===== src/rtl/pipe_pkg.sv =====
// rtl/pipe_pkg.sv - shared FSM encoding and constant helpers for the word-to-beat unpacker
package pipe_pkg;

  typedef enum logic {
    IDLE  = 1'b0,
    SHIFT = 1'b1
  } state_t;

  function automatic int clog2(input int n);
    int r;
    r = 0;
    for (int i = 0; i < 31; i++) begin
      if ((1 << i) < n) r = i + 1;
    end
    return r;
  endfunction

endpackage


===== src/rtl/pipe_unpal_if.sv =====
// rtl/pipe_unpal_if.sv - word-in / beat-out handshake bundle for pipe_unpal
interface pipe_unpal_if #(
  parameter int W_DATA = 32,
  parameter int W_BEAT = 8
);
  logic              i_valid;
  logic              o_ready;
  logic [W_DATA-1:0] i_data;
  logic              i_last;
  logic              o_valid;
  logic              i_ready;
  logic [W_BEAT-1:0] o_data;
  logic              o_last;
  logic [15:0]       o_words;

  modport master (
    output i_valid, i_data, i_last, i_ready,
    input  o_ready, o_valid, o_data, o_last, o_words
  );

  modport slave (
    input  i_valid, i_data, i_last, i_ready,
    output o_ready, o_valid, o_data, o_last, o_words
  );
endinterface


===== src/rtl/pipe_unpal.sv =====
// rtl/pipe_unpal.sv - splits W_DATA words into W_BEAT beats, LSB beat first
module pipe_unpal
  import pipe_pkg::*;
#(
  parameter int W_DATA = 32,
  parameter int W_BEAT = 8
) (
  input logic          i_clk,
  input logic          i_rst,
  pipe_unpal_if.slave  bus
);

  localparam int N_BEATS = W_DATA / W_BEAT;
  localparam int W_CNT   = (clog2(N_BEATS) < 1) ? 1 : clog2(N_BEATS);

  state_t                              state, state_nx;
  logic [W_DATA-1:0]                   shreg;
  logic [N_BEATS-1:0][W_BEAT-1:0]      beats;
  logic [W_CNT-1:0]                    idx;
  logic                                last_q;
  logic [15:0]                         words;
  logic                                live;
  logic                                last_idx;
  logic                                beat_acc;
  logic                                word_acc;

  assign beats    = shreg;
  assign last_idx = (idx == W_CNT'(N_BEATS - 1));
  assign beat_acc = (state == SHIFT) && bus.i_ready;
  assign word_acc = bus.i_valid && bus.o_ready;

  // live keeps o_ready low through reset without a combinational path from i_rst
  always_comb begin
    state_nx    = state;
    bus.o_ready = 1'b0;
    bus.o_valid = 1'b0;
    bus.o_data  = '0;
    bus.o_last  = 1'b0;
    case (state)
      IDLE: begin
        bus.o_ready = live;
        if (word_acc) state_nx = SHIFT;
      end
      SHIFT: begin
        bus.o_ready = live && last_idx && bus.i_ready;
        bus.o_valid = 1'b1;
        bus.o_data  = beats[idx];
        bus.o_last  = last_idx && last_q;
        if (beat_acc && last_idx) state_nx = word_acc ? SHIFT : IDLE;
      end
      default: state_nx = IDLE;
    endcase
  end

  assign bus.o_words = words;

  always_ff @(posedge i_clk or posedge i_rst) begin
    if (i_rst) begin
      state <= IDLE;
      live  <= 1'b0;
    end else begin
      state <= state_nx;
      live  <= 1'b1;
    end
  end

  always_ff @(posedge i_clk or posedge i_rst) begin
    if (i_rst) begin
      shreg  <= '0;
      last_q <= 1'b0;
    end else if (word_acc) begin
      shreg  <= bus.i_data;
      last_q <= bus.i_last;
    end
  end

  always_ff @(posedge i_clk or posedge i_rst) begin
    if (i_rst) begin
      idx <= '0;
    end else if (word_acc) begin
      idx <= '0;
    end else if (beat_acc && !last_idx) begin
      idx <= idx + W_CNT'(1);
    end
  end

  always_ff @(posedge i_clk or posedge i_rst) begin
    if (i_rst) begin
      words <= '0;
    end else if (beat_acc && last_idx) begin
      words <= words + 16'd1;
    end
  end

endmodule


===== src/flat_wrapper.sv =====
// flat-port wrapper written by rule: the top's interface ports become plain ports
module pipe_unpal_flat import pipe_pkg::*;
#(
  parameter int W_DATA = 32,
  parameter int W_BEAT = 8
)
  (i_clk, i_rst, bus_i_valid, bus_i_data, bus_i_last, bus_i_ready, bus_o_ready, bus_o_valid, bus_o_data, bus_o_last, bus_o_words);
  pipe_unpal_if #(.W_DATA(W_DATA), .W_BEAT(W_BEAT)) bus_i ();
  input logic i_clk;
  input logic i_rst;
  input wire logic [$bits(bus_i.i_valid)-1:0] bus_i_valid;
  input wire logic [$bits(bus_i.i_data)-1:0] bus_i_data;
  input wire logic [$bits(bus_i.i_last)-1:0] bus_i_last;
  input wire logic [$bits(bus_i.i_ready)-1:0] bus_i_ready;
  output wire logic [$bits(bus_i.o_ready)-1:0] bus_o_ready;
  output wire logic [$bits(bus_i.o_valid)-1:0] bus_o_valid;
  output wire logic [$bits(bus_i.o_data)-1:0] bus_o_data;
  output wire logic [$bits(bus_i.o_last)-1:0] bus_o_last;
  output wire logic [$bits(bus_i.o_words)-1:0] bus_o_words;
  assign bus_i.i_valid = bus_i_valid;
  assign bus_i.i_data = bus_i_data;
  assign bus_i.i_last = bus_i_last;
  assign bus_i.i_ready = bus_i_ready;
  assign bus_o_ready = bus_i.o_ready;
  assign bus_o_valid = bus_i.o_valid;
  assign bus_o_data = bus_i.o_data;
  assign bus_o_last = bus_i.o_last;
  assign bus_o_words = bus_i.o_words;
  pipe_unpal #(.W_DATA(W_DATA), .W_BEAT(W_BEAT)) u_core (.i_clk(i_clk), .i_rst(i_rst), .bus(bus_i));
endmodule

===== config.mk =====
export PLATFORM = asap7
export DESIGN_NAME = pipe_unpal_flat
export DESIGN_NICKNAME = d
export VERILOG_FILES = /design/src/rtl/pipe_pkg.sv /design/src/rtl/pipe_unpal_if.sv /design/src/rtl/pipe_unpal.sv /design/src/flat_wrapper.sv
export SDC_FILE = /design/constraint.sdc
export NUM_CORES = 1
export LEC_CHECK = 0
export BUFFER_PORTS_ARGS = -buffer_cell BUFx4_ASAP7_75t_R
export CORE_MARGIN = 1.2
export CORE_UTILIZATION = 60
export CORNER = BC
export DETAILED_ROUTE_END_ITERATION = 10
export GPL_ROUTABILITY_DRIVEN = 0
export PLACE_DENSITY = 0.94
export SLEW_MARGIN = 0
export SYNTH_ARGS = -nofsm -noshare
export SYNTH_HDL_FRONTEND = slang
export SYNTH_SLANG_ARGS = --single-unit
export TNS_END_PERCENT = 10

===== constraint.sdc =====
# times in ps, capacitances in fF
create_clock -name i_clk -period 260 [get_ports i_clk]
set_input_delay 52 -clock i_clk [delete_from_list [all_inputs] [get_ports i_clk]]
set_output_delay 52 -clock i_clk [all_outputs]
set_load 0.5 [all_outputs]

==> results of run 1 <==
[sequential cells by signal, indices dropped and copies added (netlist names)]
signal              count
u_core.state            1
u_core.bus.o_words     16
u_core.live             1
u_core.idx              2
u_core.beats           32
u_core.last_q           1
[worst paths after layout]
kind                                          endpoint                    from  cells past startpoint  slack [ps]
max in group asynchronous             u_core.beats[22]                   i_rst                      3         182
worst min register to register  u_core.bus.o_words[15]  u_core.bus.o_words[15]                      2          42
worst max-delay path                     bus_o_data[7]           u_core.idx[0]                      5           7
worst max register to register  u_core.bus.o_words[11]   u_core.bus.o_words[2]                      4          53
worst min-delay path                   u_core.beats[5]           bus_i_data[5]                      2          26
min in group asynchronous        u_core.bus.o_words[4]                   i_rst                      3          47
[what timing repair did]
item | in CTS | in global routing
setup endpoints to repair | 9 | 8
endpoints found under the hold margin | 0 | 0
setup buffers | 2 | 1
cloned | 0 | 0
hold buffers | 0 | 0
[final cells by class]
cell class	count	area, µm²
inverter	56	2.45
tie	54	2.36
fill	322	12.9
multi-input combinational	156	16.0
sequential	53	20.1
tap	58	1.69
timing repair buffer	72	7.33
clock buffer	8	0.583
[cells by family (layout without fill, tap and decap cells)]
group                     Yosys count  in the layout  share of synthesized area (%)
xor gates and xnor gates           12             12                           4.95
DFF                                53             53                           50.2
AOI/OAI and AO/OA                  97             97                           24.2
and+or+nand+nor                    47             47                           10.9
other                               1             54                          0.109
buffers and inverters              74            136                           9.72
[power by group through the flow]
stage / registers (mW) / clock network, mW / logic (mW)
6_report: 0.591 / 0.133 / 0.848
5_1_grt: 0.598 / 0.141 / 0.886
4_1_cts: 0.594 / 0.133 / 0.841
3_5_place_dp: 0.610 / 0 / 0.823
3_3_place_gp: 0.605 / 0 / 0.811
2_1_floorplan: 0.589 / 0 / 0.646
[worst reg2reg max path, stage delays in order (launching register included)]
cell and delay [ps]:
DFFASRHQNx1 57, OR3x2 35, OR4x1 47, OR3x1 34
XNOR2x2 22
[metrics by stage]
stage,setup WS (ps),hold slack (ps),cell area (µm²)
floorplan,66.6,40.9,42.4
global placement,41.6,41.8,49.7
detailed placement,36.4,42.0,49.7
global route,1.31,23.6,50.5
finish,7.34,26.4,50.5
CTS,1.66,26.4,50.4
[placed cells by master, fill, tap and decap left out, types with 6 or more instances in the layout]
cell type and n:
AND2x2 6, AO21x1 35, BUFx2 8, BUFx3 7, BUFx4 63, DFFASRHQNx1 53
INVx1 56, NAND2x1 18, OA211x2 16, OA21x2 42, OR3x1 7, OR4x1 6
TIEHIx1 54, XNOR2x2 8
[per-layer routing]
layer / share of wire (%) / vias to the layer above / GRT usage [%]
M7: 0 / - / 0
M6: 0 / 0 / 0
M5: 3.2 / 0 / 2.22
M4: 14 / 28 / 3.34
M3: 49 / 243 / 17.8
M2: 34 / 1526 / 20.8
M1: - / 1094 / -
==> flow_metrics.py, run 1 <==
metrics = {
    "power_and_ir_drop": {
        "power_frac_seq_pct": 37.6,
        "power.share.combinational_pct": 53.9,
        "ir_worst_vdd_mv": 7.67,
        "pwr-share-clk_pct": 8.5,
        "power.density_nw_per_um2": 31100,
        "switching_power_mw": 0.529,
        "p_leak_nw": 24.0,
        "power_mw": 1.57,
        "p_int_mw": 1.04,
        "p_sw_share_pct": 33.6,
    },
    "logic_synthesis": {
        "seq_area_frac_synth_pct": 50.2,
        "synth.most_common_cell": "INVx1",
        "netlist_top_cells_count": "56 x INVx1, 53 x DFFASRHQNx1, 42 x OA21x2",
        "synth_seq_cells": 53,
        "yosysTopAreaCellShare_pct": 50.2,
        "syn-cell-area_um2": 40.1,
        "async_reset_ff_share_pct": 100,
        "synthFlopType": "DFFASRHQNx1",
        "synth_top_area_cell": "DFFASRHQNx1",
        "synth.top_cells.by_area": "DFFASRHQNx1 50%, OA21x2 11%, AO21x1 7.6%",
        "yosysWarnings": 1,
        "synth.avg_cell_area_um2": 0.141,
        "synth_cells": 284,
        "synth.distinct_cells": 22,
    },
    "route": {
        "dr.pass1.iters": 3,
        "vias_per_cell": 6.33,
        "wire_per_inst_um": 1.71,
        "dr_wl_m4_um": 107,
        "wl_um": 782,
        "wl_m2_um": 262,
        "ant_nets": 0,
        "drc_errors": 0,
        "drtIter0Drc": 114,
        "vias": 2891,
        "wl_m3_um": 386,
    },
    "global_routing": {
        "overflow": 0,
        "grt_pass1_wl_mm": 1.32,
        "grt_pass1_vias": 2801,
        "grt_max_degree": 54,
        "grt_util_all_layers_pct": 9.00,
    },
    "clocking": {
        "cts-root-buf": "BUFx2",
        "cts_tree": "built",
        "cts.path.max_buffers": 2,
        "cts_sinks": 53,
        "clk_pin_slew_ps": 33,
        "ctsResizeCount": 0,
        "h-tree-depth": 2,
        "numCtsBuffers": 5,
        "clkLatencyLatePin_ps": 41,
    },
    "floorplanning": {
        "dieArea_um2": 112,
        "start_util_pct": 63.1,
        "ioPinCount": 64,
        "core_um2": 63.4,
        "die_width_um": 10.6,
        "fp.dieH_um": 10.6,
        "rows": 29,
    },
    "job": {
        "drv_cap": 0,
    },
    "worst_setup_path": {
        "crit_fanout": 34,
        "critPathKind": "flip-flop to primary output",
        "slowest_delay_ps": 50,
        "required_ps": 208,
        "cp_cell_sequence": "BUFx6f -> NAND2x1 -> OA211x2 -> OA21x2 -> BUFx4",
        "slowest_stage": "DFFASRHQNx1",
        "cp.arrival_ps": 201,
        "crit_buf_inv": 2,
        "cpLargestDelayFamily": "flip-flops",
        "start_kind": "flip-flop",
        "end_kind": "primary output",
    },
    "sta": {
        "slew_headroom_pct": 62.1,
        "rsz0062_at_grt": "no",
        "clock.fmax_mhz": 3960,
        "clock_skew_ps": 3.45,
        "finalHoldViolCount": 0,
        "fin_crit_sh_pct": 97.2,
        "drv_slew": 0,
        "fin_setup_tns_ps": 0,
        "worst_pin_slew_ps": 121,
        "fin_crit_ps": 253,
        "setup_viol": 0,
    },
    "layout": {
        "area_growth_pct": 26.2,
        "final_cells": 457,
        "post-route-util_pct": 79.7,
        "final_nets": 435,
        "drive_above_1_share_pct": 38.6,
        "antenna_cells": 0,
    },
    "status": {
        "status": "completed",
    },
    "worst_hold_path": {
        "min_path_type": "input pin to flip-flop",
    },
    "placed_design": {
        "port_buffers": 63,
        "dp.cells": 446,
        "dp_hpwl_um": 592,
    },
}
No activity file was read; power rests on OpenSTA's default activity.
==> run 2, diff against run 1 <==
--- a/config.mk
+++ b/config.mk
@@ -5,9 +5,11 @@
 export SDC_FILE = /design/constraint.sdc
 export NUM_CORES = 1
 export LEC_CHECK = 0
+export ABC_AREA = 1
+export ABC_CLOCK_PERIOD_IN_PS = 260
 export BUFFER_PORTS_ARGS = -buffer_cell BUFx4_ASAP7_75t_R
 export CORE_MARGIN = 1.2
-export CORE_UTILIZATION = 60
+export CORE_UTILIZATION = 61
 export CORNER = BC
 export DETAILED_ROUTE_END_ITERATION = 10
 export GPL_ROUTABILITY_DRIVEN = 0
==> flow_metrics.py, run 2 <==
metrics = {
    "status": {
        "status": "completed",
    },
    "logic_synthesis": {
        "synth_cells": 268,
        "synth.avg_cell_area_um2": 0.163,
        "synthFlopType": "DFFASRHQNx1",
        "netlist_top_cells_count": "53 x DFFASRHQNx1, 38 x NAND3x1, 34 x AO21x1, 34 x OAI21x1, 24 x INVx1",
        "synth_top_area_cell": "DFFASRHQNx1",
        "synth.distinct_cells": 23,
        "async_reset_ff_share_pct": 100,
        "synth.most_common_cell": "DFFASRHQNx1",
        "synth.top_cells.by_area": "DFFASRHQNx1 46%, NAND3x1 14%, OAI21x1 9.1%",
        "synth_seq_cells": 53,
        "seq_area_frac_synth_pct": 46.0,
        "syn-cell-area_um2": 43.6,
        "yosysWarnings": 1,
        "yosysTopAreaCellShare_pct": 46.0,
    },
    "layout": {
        "nFillCells": 324,
        "drive_above_1_share_pct": 27.1,
        "final_common_cell": "BUFx4",
        "final_nets": 420,
        "final_cell_mix": "63 x BUFx4, 54 x TIEHIx1, 53 x DFFASRHQNx1",
        "area_growth_pct": 22.2,
        "largest_reg_flops": 32,
        "antenna_cells": 0,
    },
    "worst_setup_path": {
        "rrSetupSlack_ps": 40,
        "ff2ff_path_depth": 6,
        "rr_endpoint": "u_core.beats[28]",
        "slowest_stage": "DFFASRHQNx1",
        "crit_fanout": 9,
        "cp_cell_sequence": "INVx1 -> AO21x1 -> AO21x1 -> AOI21x1 -> BUFx4",
        "reg2reg_from": "u_core.state",
        "crit_top_cell": "AO21x1",
        "critPathKind": "flip-flop to primary output",
        "slowest_delay_ps": 57,
        "start_kind": "flip-flop",
        "required_ps": 208,
        "cp.arrival_ps": 200,
        "end_kind": "primary output",
    },
    "route": {
        "dr.pass1.iters": 2,
        "drc_errors": 0,
        "vias": 2839,
        "wl_um": 786,
        "drtIter0Drc": 125,
        "wl_m2_um": 249,
        "vias_per_cell": 6.39,
        "dr_wl_m4_um": 84,
        "wire_per_inst_um": 1.77,
        "wl_m3_um": 414,
        "ant_nets": 0,
    },
    "floorplanning": {
        "dieArea_um2": 118,
        "start_util_pct": 64.4,
        "fp.dieH_um": 10.9,
        "ioPinCount": 64,
        "core_um2": 67.8,
        "die_width_um": 10.9,
        "rows": 30,
    },
    "sta": {
        "fin_crit_sh_pct": 97.0,
        "finalHoldViolCount": 0,
        "slew_headroom_pct": 62.4,
        "whs_ps": 23.9,
        "fin_crit_ps": 252,
        "drv_slew": 0,
        "postLayoutSetupSlackWorst_ps": 7.82,
        "worst_pin_slew_ps": 120,
        "rsz0062_at_grt": "no",
        "clock.fmax_mhz": 3970,
        "clock_skew_ps": 3.84,
        "setup_viol": 0,
        "fin_setup_tns_ps": 0,
    },
    "worst_hold_path": {
        "whs_path_depth": 3,
        "hold_start": "bus_i_data[1]",
        "min_path_type": "input pin to flip-flop",
        "hold_end": "u_core.beats[1]",
    },
    "global_routing": {
        "overflow": 0,
        "grt_util_all_layers_pct": 8.44,
        "grt_pass1_vias": 2811,
        "grt_pass1_wl_mm": 1.33,
        "grt_max_degree": 54,
    },
    "clocking": {
        "cts_tree": "built",
        "ctsResizeCount": 0,
        "clkLatencyLatePin_ps": 42,
        "cts_sinks": 53,
        "clk_pin_slew_ps": 37,
        "cts.path.max_buffers": 2,
        "h-tree-depth": 2,
        "cts-root-buf": "BUFx2",
        "numCtsBuffers": 5,
    },
    "power_and_ir_drop": {
        "ir_worst_vdd_mv": 6.45,
        "power.density_nw_per_um2": 25400,
        "power_mw": 1.35,
        "p_leak_nw": 26.6,
    },
    "placed_design": {
        "preCtsSetupSlack_ps": 44.2,
        "dp_hpwl_um": 621,
        "port_buffers": 63,
    },
    "job": {
        "drv_cap": 0,
    },
}
==> run 2: cell count changes in the layout (fill, tap and decap cells not counted), moves of 13 or more <==
cell     delta
OAI21x1    +30
INVx1      -32
OA21x2     -41
NOR2x1     +14
NAND3x1    +38
OA211x2    -16
AOI21x1    +13
==> run 2: how the worst max path moves through the flow <==
stage	start	to	slack, ps	cells past startpoint
after floorplan	u_core.idx[0]	bus_o_data[5]	59	6
after global placement	u_core.idx[0]	bus_o_data[6]	47	5
after detailed placement	u_core.idx[0]	bus_o_data[7]	44	5
after CTS	u_core.idx[1]	bus_o_data[5]	10	5
after global routing	u_core.idx[1]	bus_o_data[5]	3	5
final	u_core.idx[1]	bus_o_data[5]	8	5
==> run 2: area by class of cell <==
type	count	area, µm²	share of cell area (%)
Clock buffer	6	0.437	0.821
Clock inverter	2	0.175	0.328
Inverter	29	1.39	2.60
Multi-Input combinational cell	169	20.0	37.5
Sequential cell	53	20.1	37.7
Tap cell	60	1.75	3.28
Tie cell	54	2.36	4.43
Timing Repair Buffer	71	7.13	13.4
==> run 2: cells by family (layout without fill, tap and decap cells) <==
group                  Yosys count  count (layout)  share of synthesized area (%)
flip-flops                      53              53                           46.0
AND/OR/NAND/NOR                 77              77                           22.5
XOR/XNOR                        10              10                           3.68
buffers and inverters           45             108                           8.09
other                            1              54                          0.100
AO/OA/AOI/OAI                   82              82                           19.6
==> run 2: worst max-delay path, delay by kind of cell (launching register included) <==
family,cells,cell delay [ps]
DFF,1,57
buffers and inverters,2,51
AOI/OAI and AO/OA,3,49
==> run 2: metrics by stage <==
step	util, %	cells	cell area (µm²)
detailed placement	77.6	435	52.6
global route	78.6	444	53.3
floorplan	-	321	46.0
global placement	77.6	435	52.6
finish	78.6	444	53.3
CTS	78.6	444	53.3
==> run 2: where the power goes <==
group          total [mW]  switching, mW  internal (mW)
Clock               0.137          0.100         0.0370
Combinational       0.637          0.311          0.325
Sequential          0.579          0.116          0.463
==> run 2: timing repair <==
action                     in CTS  in global routing
setup buffers                   1                  0
hold buffers                    0                  0
setup endpoints to repair       8                  0
==> run 2: layer usage <==
| layer | up-vias | track usage, % | share of wire, % |
|---|---|---|---|
| M7 | - | 0 | 0 |
| M6 | 0 | 0 | 0 |
| M5 | 0 | 3.03 | 4.8 |
| M4 | 37 | 2.69 | 11 |
| M3 | 187 | 17.8 | 53 |
| M2 | 1558 | 17.5 | 32 |
| M1 | 1057 | - | - |
==> run 3, diff against run 2 <==
--- a/config.mk
+++ b/config.mk
@@ -9,11 +9,13 @@
 export ABC_CLOCK_PERIOD_IN_PS = 260
 export BUFFER_PORTS_ARGS = -buffer_cell BUFx4_ASAP7_75t_R
 export CORE_MARGIN = 1.2
-export CORE_UTILIZATION = 61
+export CORE_UTILIZATION = 62
 export CORNER = BC
+export CTS_BUF_LIST = BUFx4_ASAP7_75t_R BUFx8_ASAP7_75t_R
 export DETAILED_ROUTE_END_ITERATION = 10
 export GPL_ROUTABILITY_DRIVEN = 0
-export PLACE_DENSITY = 0.94
+export GPL_TIMING_DRIVEN = 1
+export PLACE_DENSITY = 0.95
 export SLEW_MARGIN = 0
 export SYNTH_ARGS = -nofsm -noshare
 export SYNTH_HDL_FRONTEND = slang
==> flow_metrics.py, run 3 (same netlist as run 2, synthesis figures left out) <==
metrics = {
    "worst_setup_path": {
        "end_kind": "primary output",
        "start_kind": "flip-flop",
        "cp.arrival_ps": 202,
        "crit_fanout": 18,
        "cp_cell_sequence": "BUFx3 -> AO21x1 -> AO21x1 -> AOI21x1 -> BUFx4",
        "required_ps": 208,
        "critPathKind": "flip-flop to primary output",
        "slowest_stage": "DFFASRHQNx1",
        "slowest_delay_ps": 58,
        "crit_top_cell": "AO21x1",
    },
    "floorplanning": {
        "core_um2": 67.4,
        "ioPinCount": 64,
        "dieArea_um2": 116,
        "fp.dieH_um": 10.8,
        "die_width_um": 10.8,
        "start_util_pct": 64.8,
        "rows": 30,
    },
    "sta": {
        "fin_crit_ps": 254,
        "drv_slew": 0,
        "slew_headroom_pct": 60.7,
        "worst_pin_slew_ps": 126,
        "finalHoldViolCount": 0,
        "clock_skew_ps": 2.68,
        "fin_crit_sh_pct": 97.7,
        "clock.fmax_mhz": 3940,
        "setup_viol": 0,
        "rsz0062_at_grt": "no",
        "fin_setup_tns_ps": 0,
    },
    "global_routing": {
        "grt_pass1_wl_mm": 1.32,
        "grt_max_degree": 54,
        "grt_pass1_vias": 2823,
        "grt_util_all_layers_pct": 8.93,
        "overflow": 0,
    },
    "clocking": {
        "cts_tree": "built",
        "cts-root-buf": "BUFx4",
        "cts_sinks": 53,
        "cts.path.max_buffers": 2,
        "numCtsBuffers": 5,
        "clkLatencyLatePin_ps": 43,
        "clk_pin_slew_ps": 22,
        "h-tree-depth": 2,
        "ctsResizeCount": 0,
    },
    "route": {
        "dr.pass1.iters": 3,
        "drc_errors": 0,
        "drtIter0Drc": 76,
        "wire_per_inst_um": 1.80,
        "vias": 2834,
        "wl_um": 799,
        "ant_nets": 0,
        "vias_per_cell": 6.38,
    },
    "layout": {
        "drive_above_1_share_pct": 27.1,
        "final_common_cell": "BUFx4",
        "nFillCells": 334,
        "area_growth_pct": 23.0,
        "final_cell_mix": "68 x BUFx4, 54 x TIEHIx1, 53 x DFFASRHQNx1",
        "antenna_cells": 0,
        "largest_reg_flops": 32,
        "design_area_um2": 53.7,
        "final_nets": 420,
    },
    "power_and_ir_drop": {
        "p_sw_share_pct": 37.5,
        "ir_worst_vdd_mv": 6.68,
        "pwr-share-clk_pct": 12.7,
        "switching_power_mw": 0.524,
        "power.share.combinational_pct": 46.2,
        "power.density_nw_per_um2": 26000,
        "p_int_mw": 0.873,
        "p_leak_nw": 27.0,
        "power_frac_seq_pct": 41.1,
    },
    "placed_design": {
        "postPlaceCellArea_um2": 52.5,
        "port_buffers": 63,
        "dp_hpwl_um": 612,
    },
    "worst_hold_path": {
        "min_path_type": "input pin to flip-flop",
    },
    "status": {
        "status": "completed",
    },
    "job": {
        "drv_cap": 0,
    },
}
[run 3: worst max-delay path, delay by kind of cell, from the launching register on]
family                 cells  cell delay (ps)
buffers and inverters      2               51
AO/OA/AOI/OAI              3               47
flip-flops                 1               58
[run 3: path summary, 6_finish.rpt]
path	startpoint	end	slack (ps)	cells past startpoint
setup / recovery	u_core.idx[0]	bus_o_data[3]	6	5
hold / removal	bus_i_data[20]	u_core.beats[20]	26	3
setup reg to reg	u_core.idx[1]	u_core.beats[6]	44	7
hold reg to reg	u_core.beats[13]	u_core.beats[13]	38	1
max in group asynchronous	i_rst	u_core.bus.o_words[5]	184	3
min in group asynchronous	i_rst	u_core.bus.o_words[10]	44	3
[run 3: area by class of cell]
cell class / count / area (µm²) / share of cell area, %
clock buffers: 7 / 0.860 / 1.60
clock inverters: 1 / 0.0583 / 0.109
inverters: 29 / 1.39 / 2.58
multi-input cells: 169 / 20.0 / 37.2
flip-flops and latches: 53 / 20.1 / 37.4
well taps: 60 / 1.75 / 3.26
tie cells: 54 / 2.36 / 4.40
repair buffers: 71 / 7.19 / 13.4
[run 3: through the flow]
| step | total power, mW | hold slack, ps | worst slack, ps | utilization, % | instances |
|---|---|---|---|---|---|
| final | 1.40 | 26.0 | 6.03 | 79.7 | 444 |
| after global routing | 1.44 | 25.4 | 0.263 | 79.7 | 444 |
| after CTS | 1.40 | 26.5 | 6.95 | 79.7 | 444 |
| after detailed placement | 1.22 | 37.6 | 32.8 | 78.0 | 434 |
| after global placement | 1.20 | 37.4 | 36.9 | 78.0 | 434 |
| after floorplan | 1.06 | 36.2 | 59.2 | - | 321 |
[run 3: routing by layer]
layer / up-vias / track usage [%] / wire, µm
M1: 1057 / - / -
M2: 1571 / 18.4 / 256
M3: 167 / 19.0 / 420
M4: 39 / 2.87 / 80
M5: 0 / 3.20 / 41
M6: 0 / 0 / 0
M7: - / 0 / 0
[run 3: power groups by stage]
| stage | registers, mW | clock network, mW | logic (mW) |
|---|---|---|---|
| final | 0.575 | 0.177 | 0.646 |
| after global placement | 0.589 | 0 | 0.611 |
| after floorplan | 0.566 | 0 | 0.491 |
| after CTS | 0.575 | 0.178 | 0.648 |
| after global routing | 0.582 | 0.186 | 0.677 |
| after detailed placement | 0.594 | 0 | 0.623 |
[run 3: repair_timing]
action,in CTS,in global routing
setup endpoints to repair,8,0
setup buffers,2,0
hold buffers,0,0
endpoints found under the hold margin,0,0
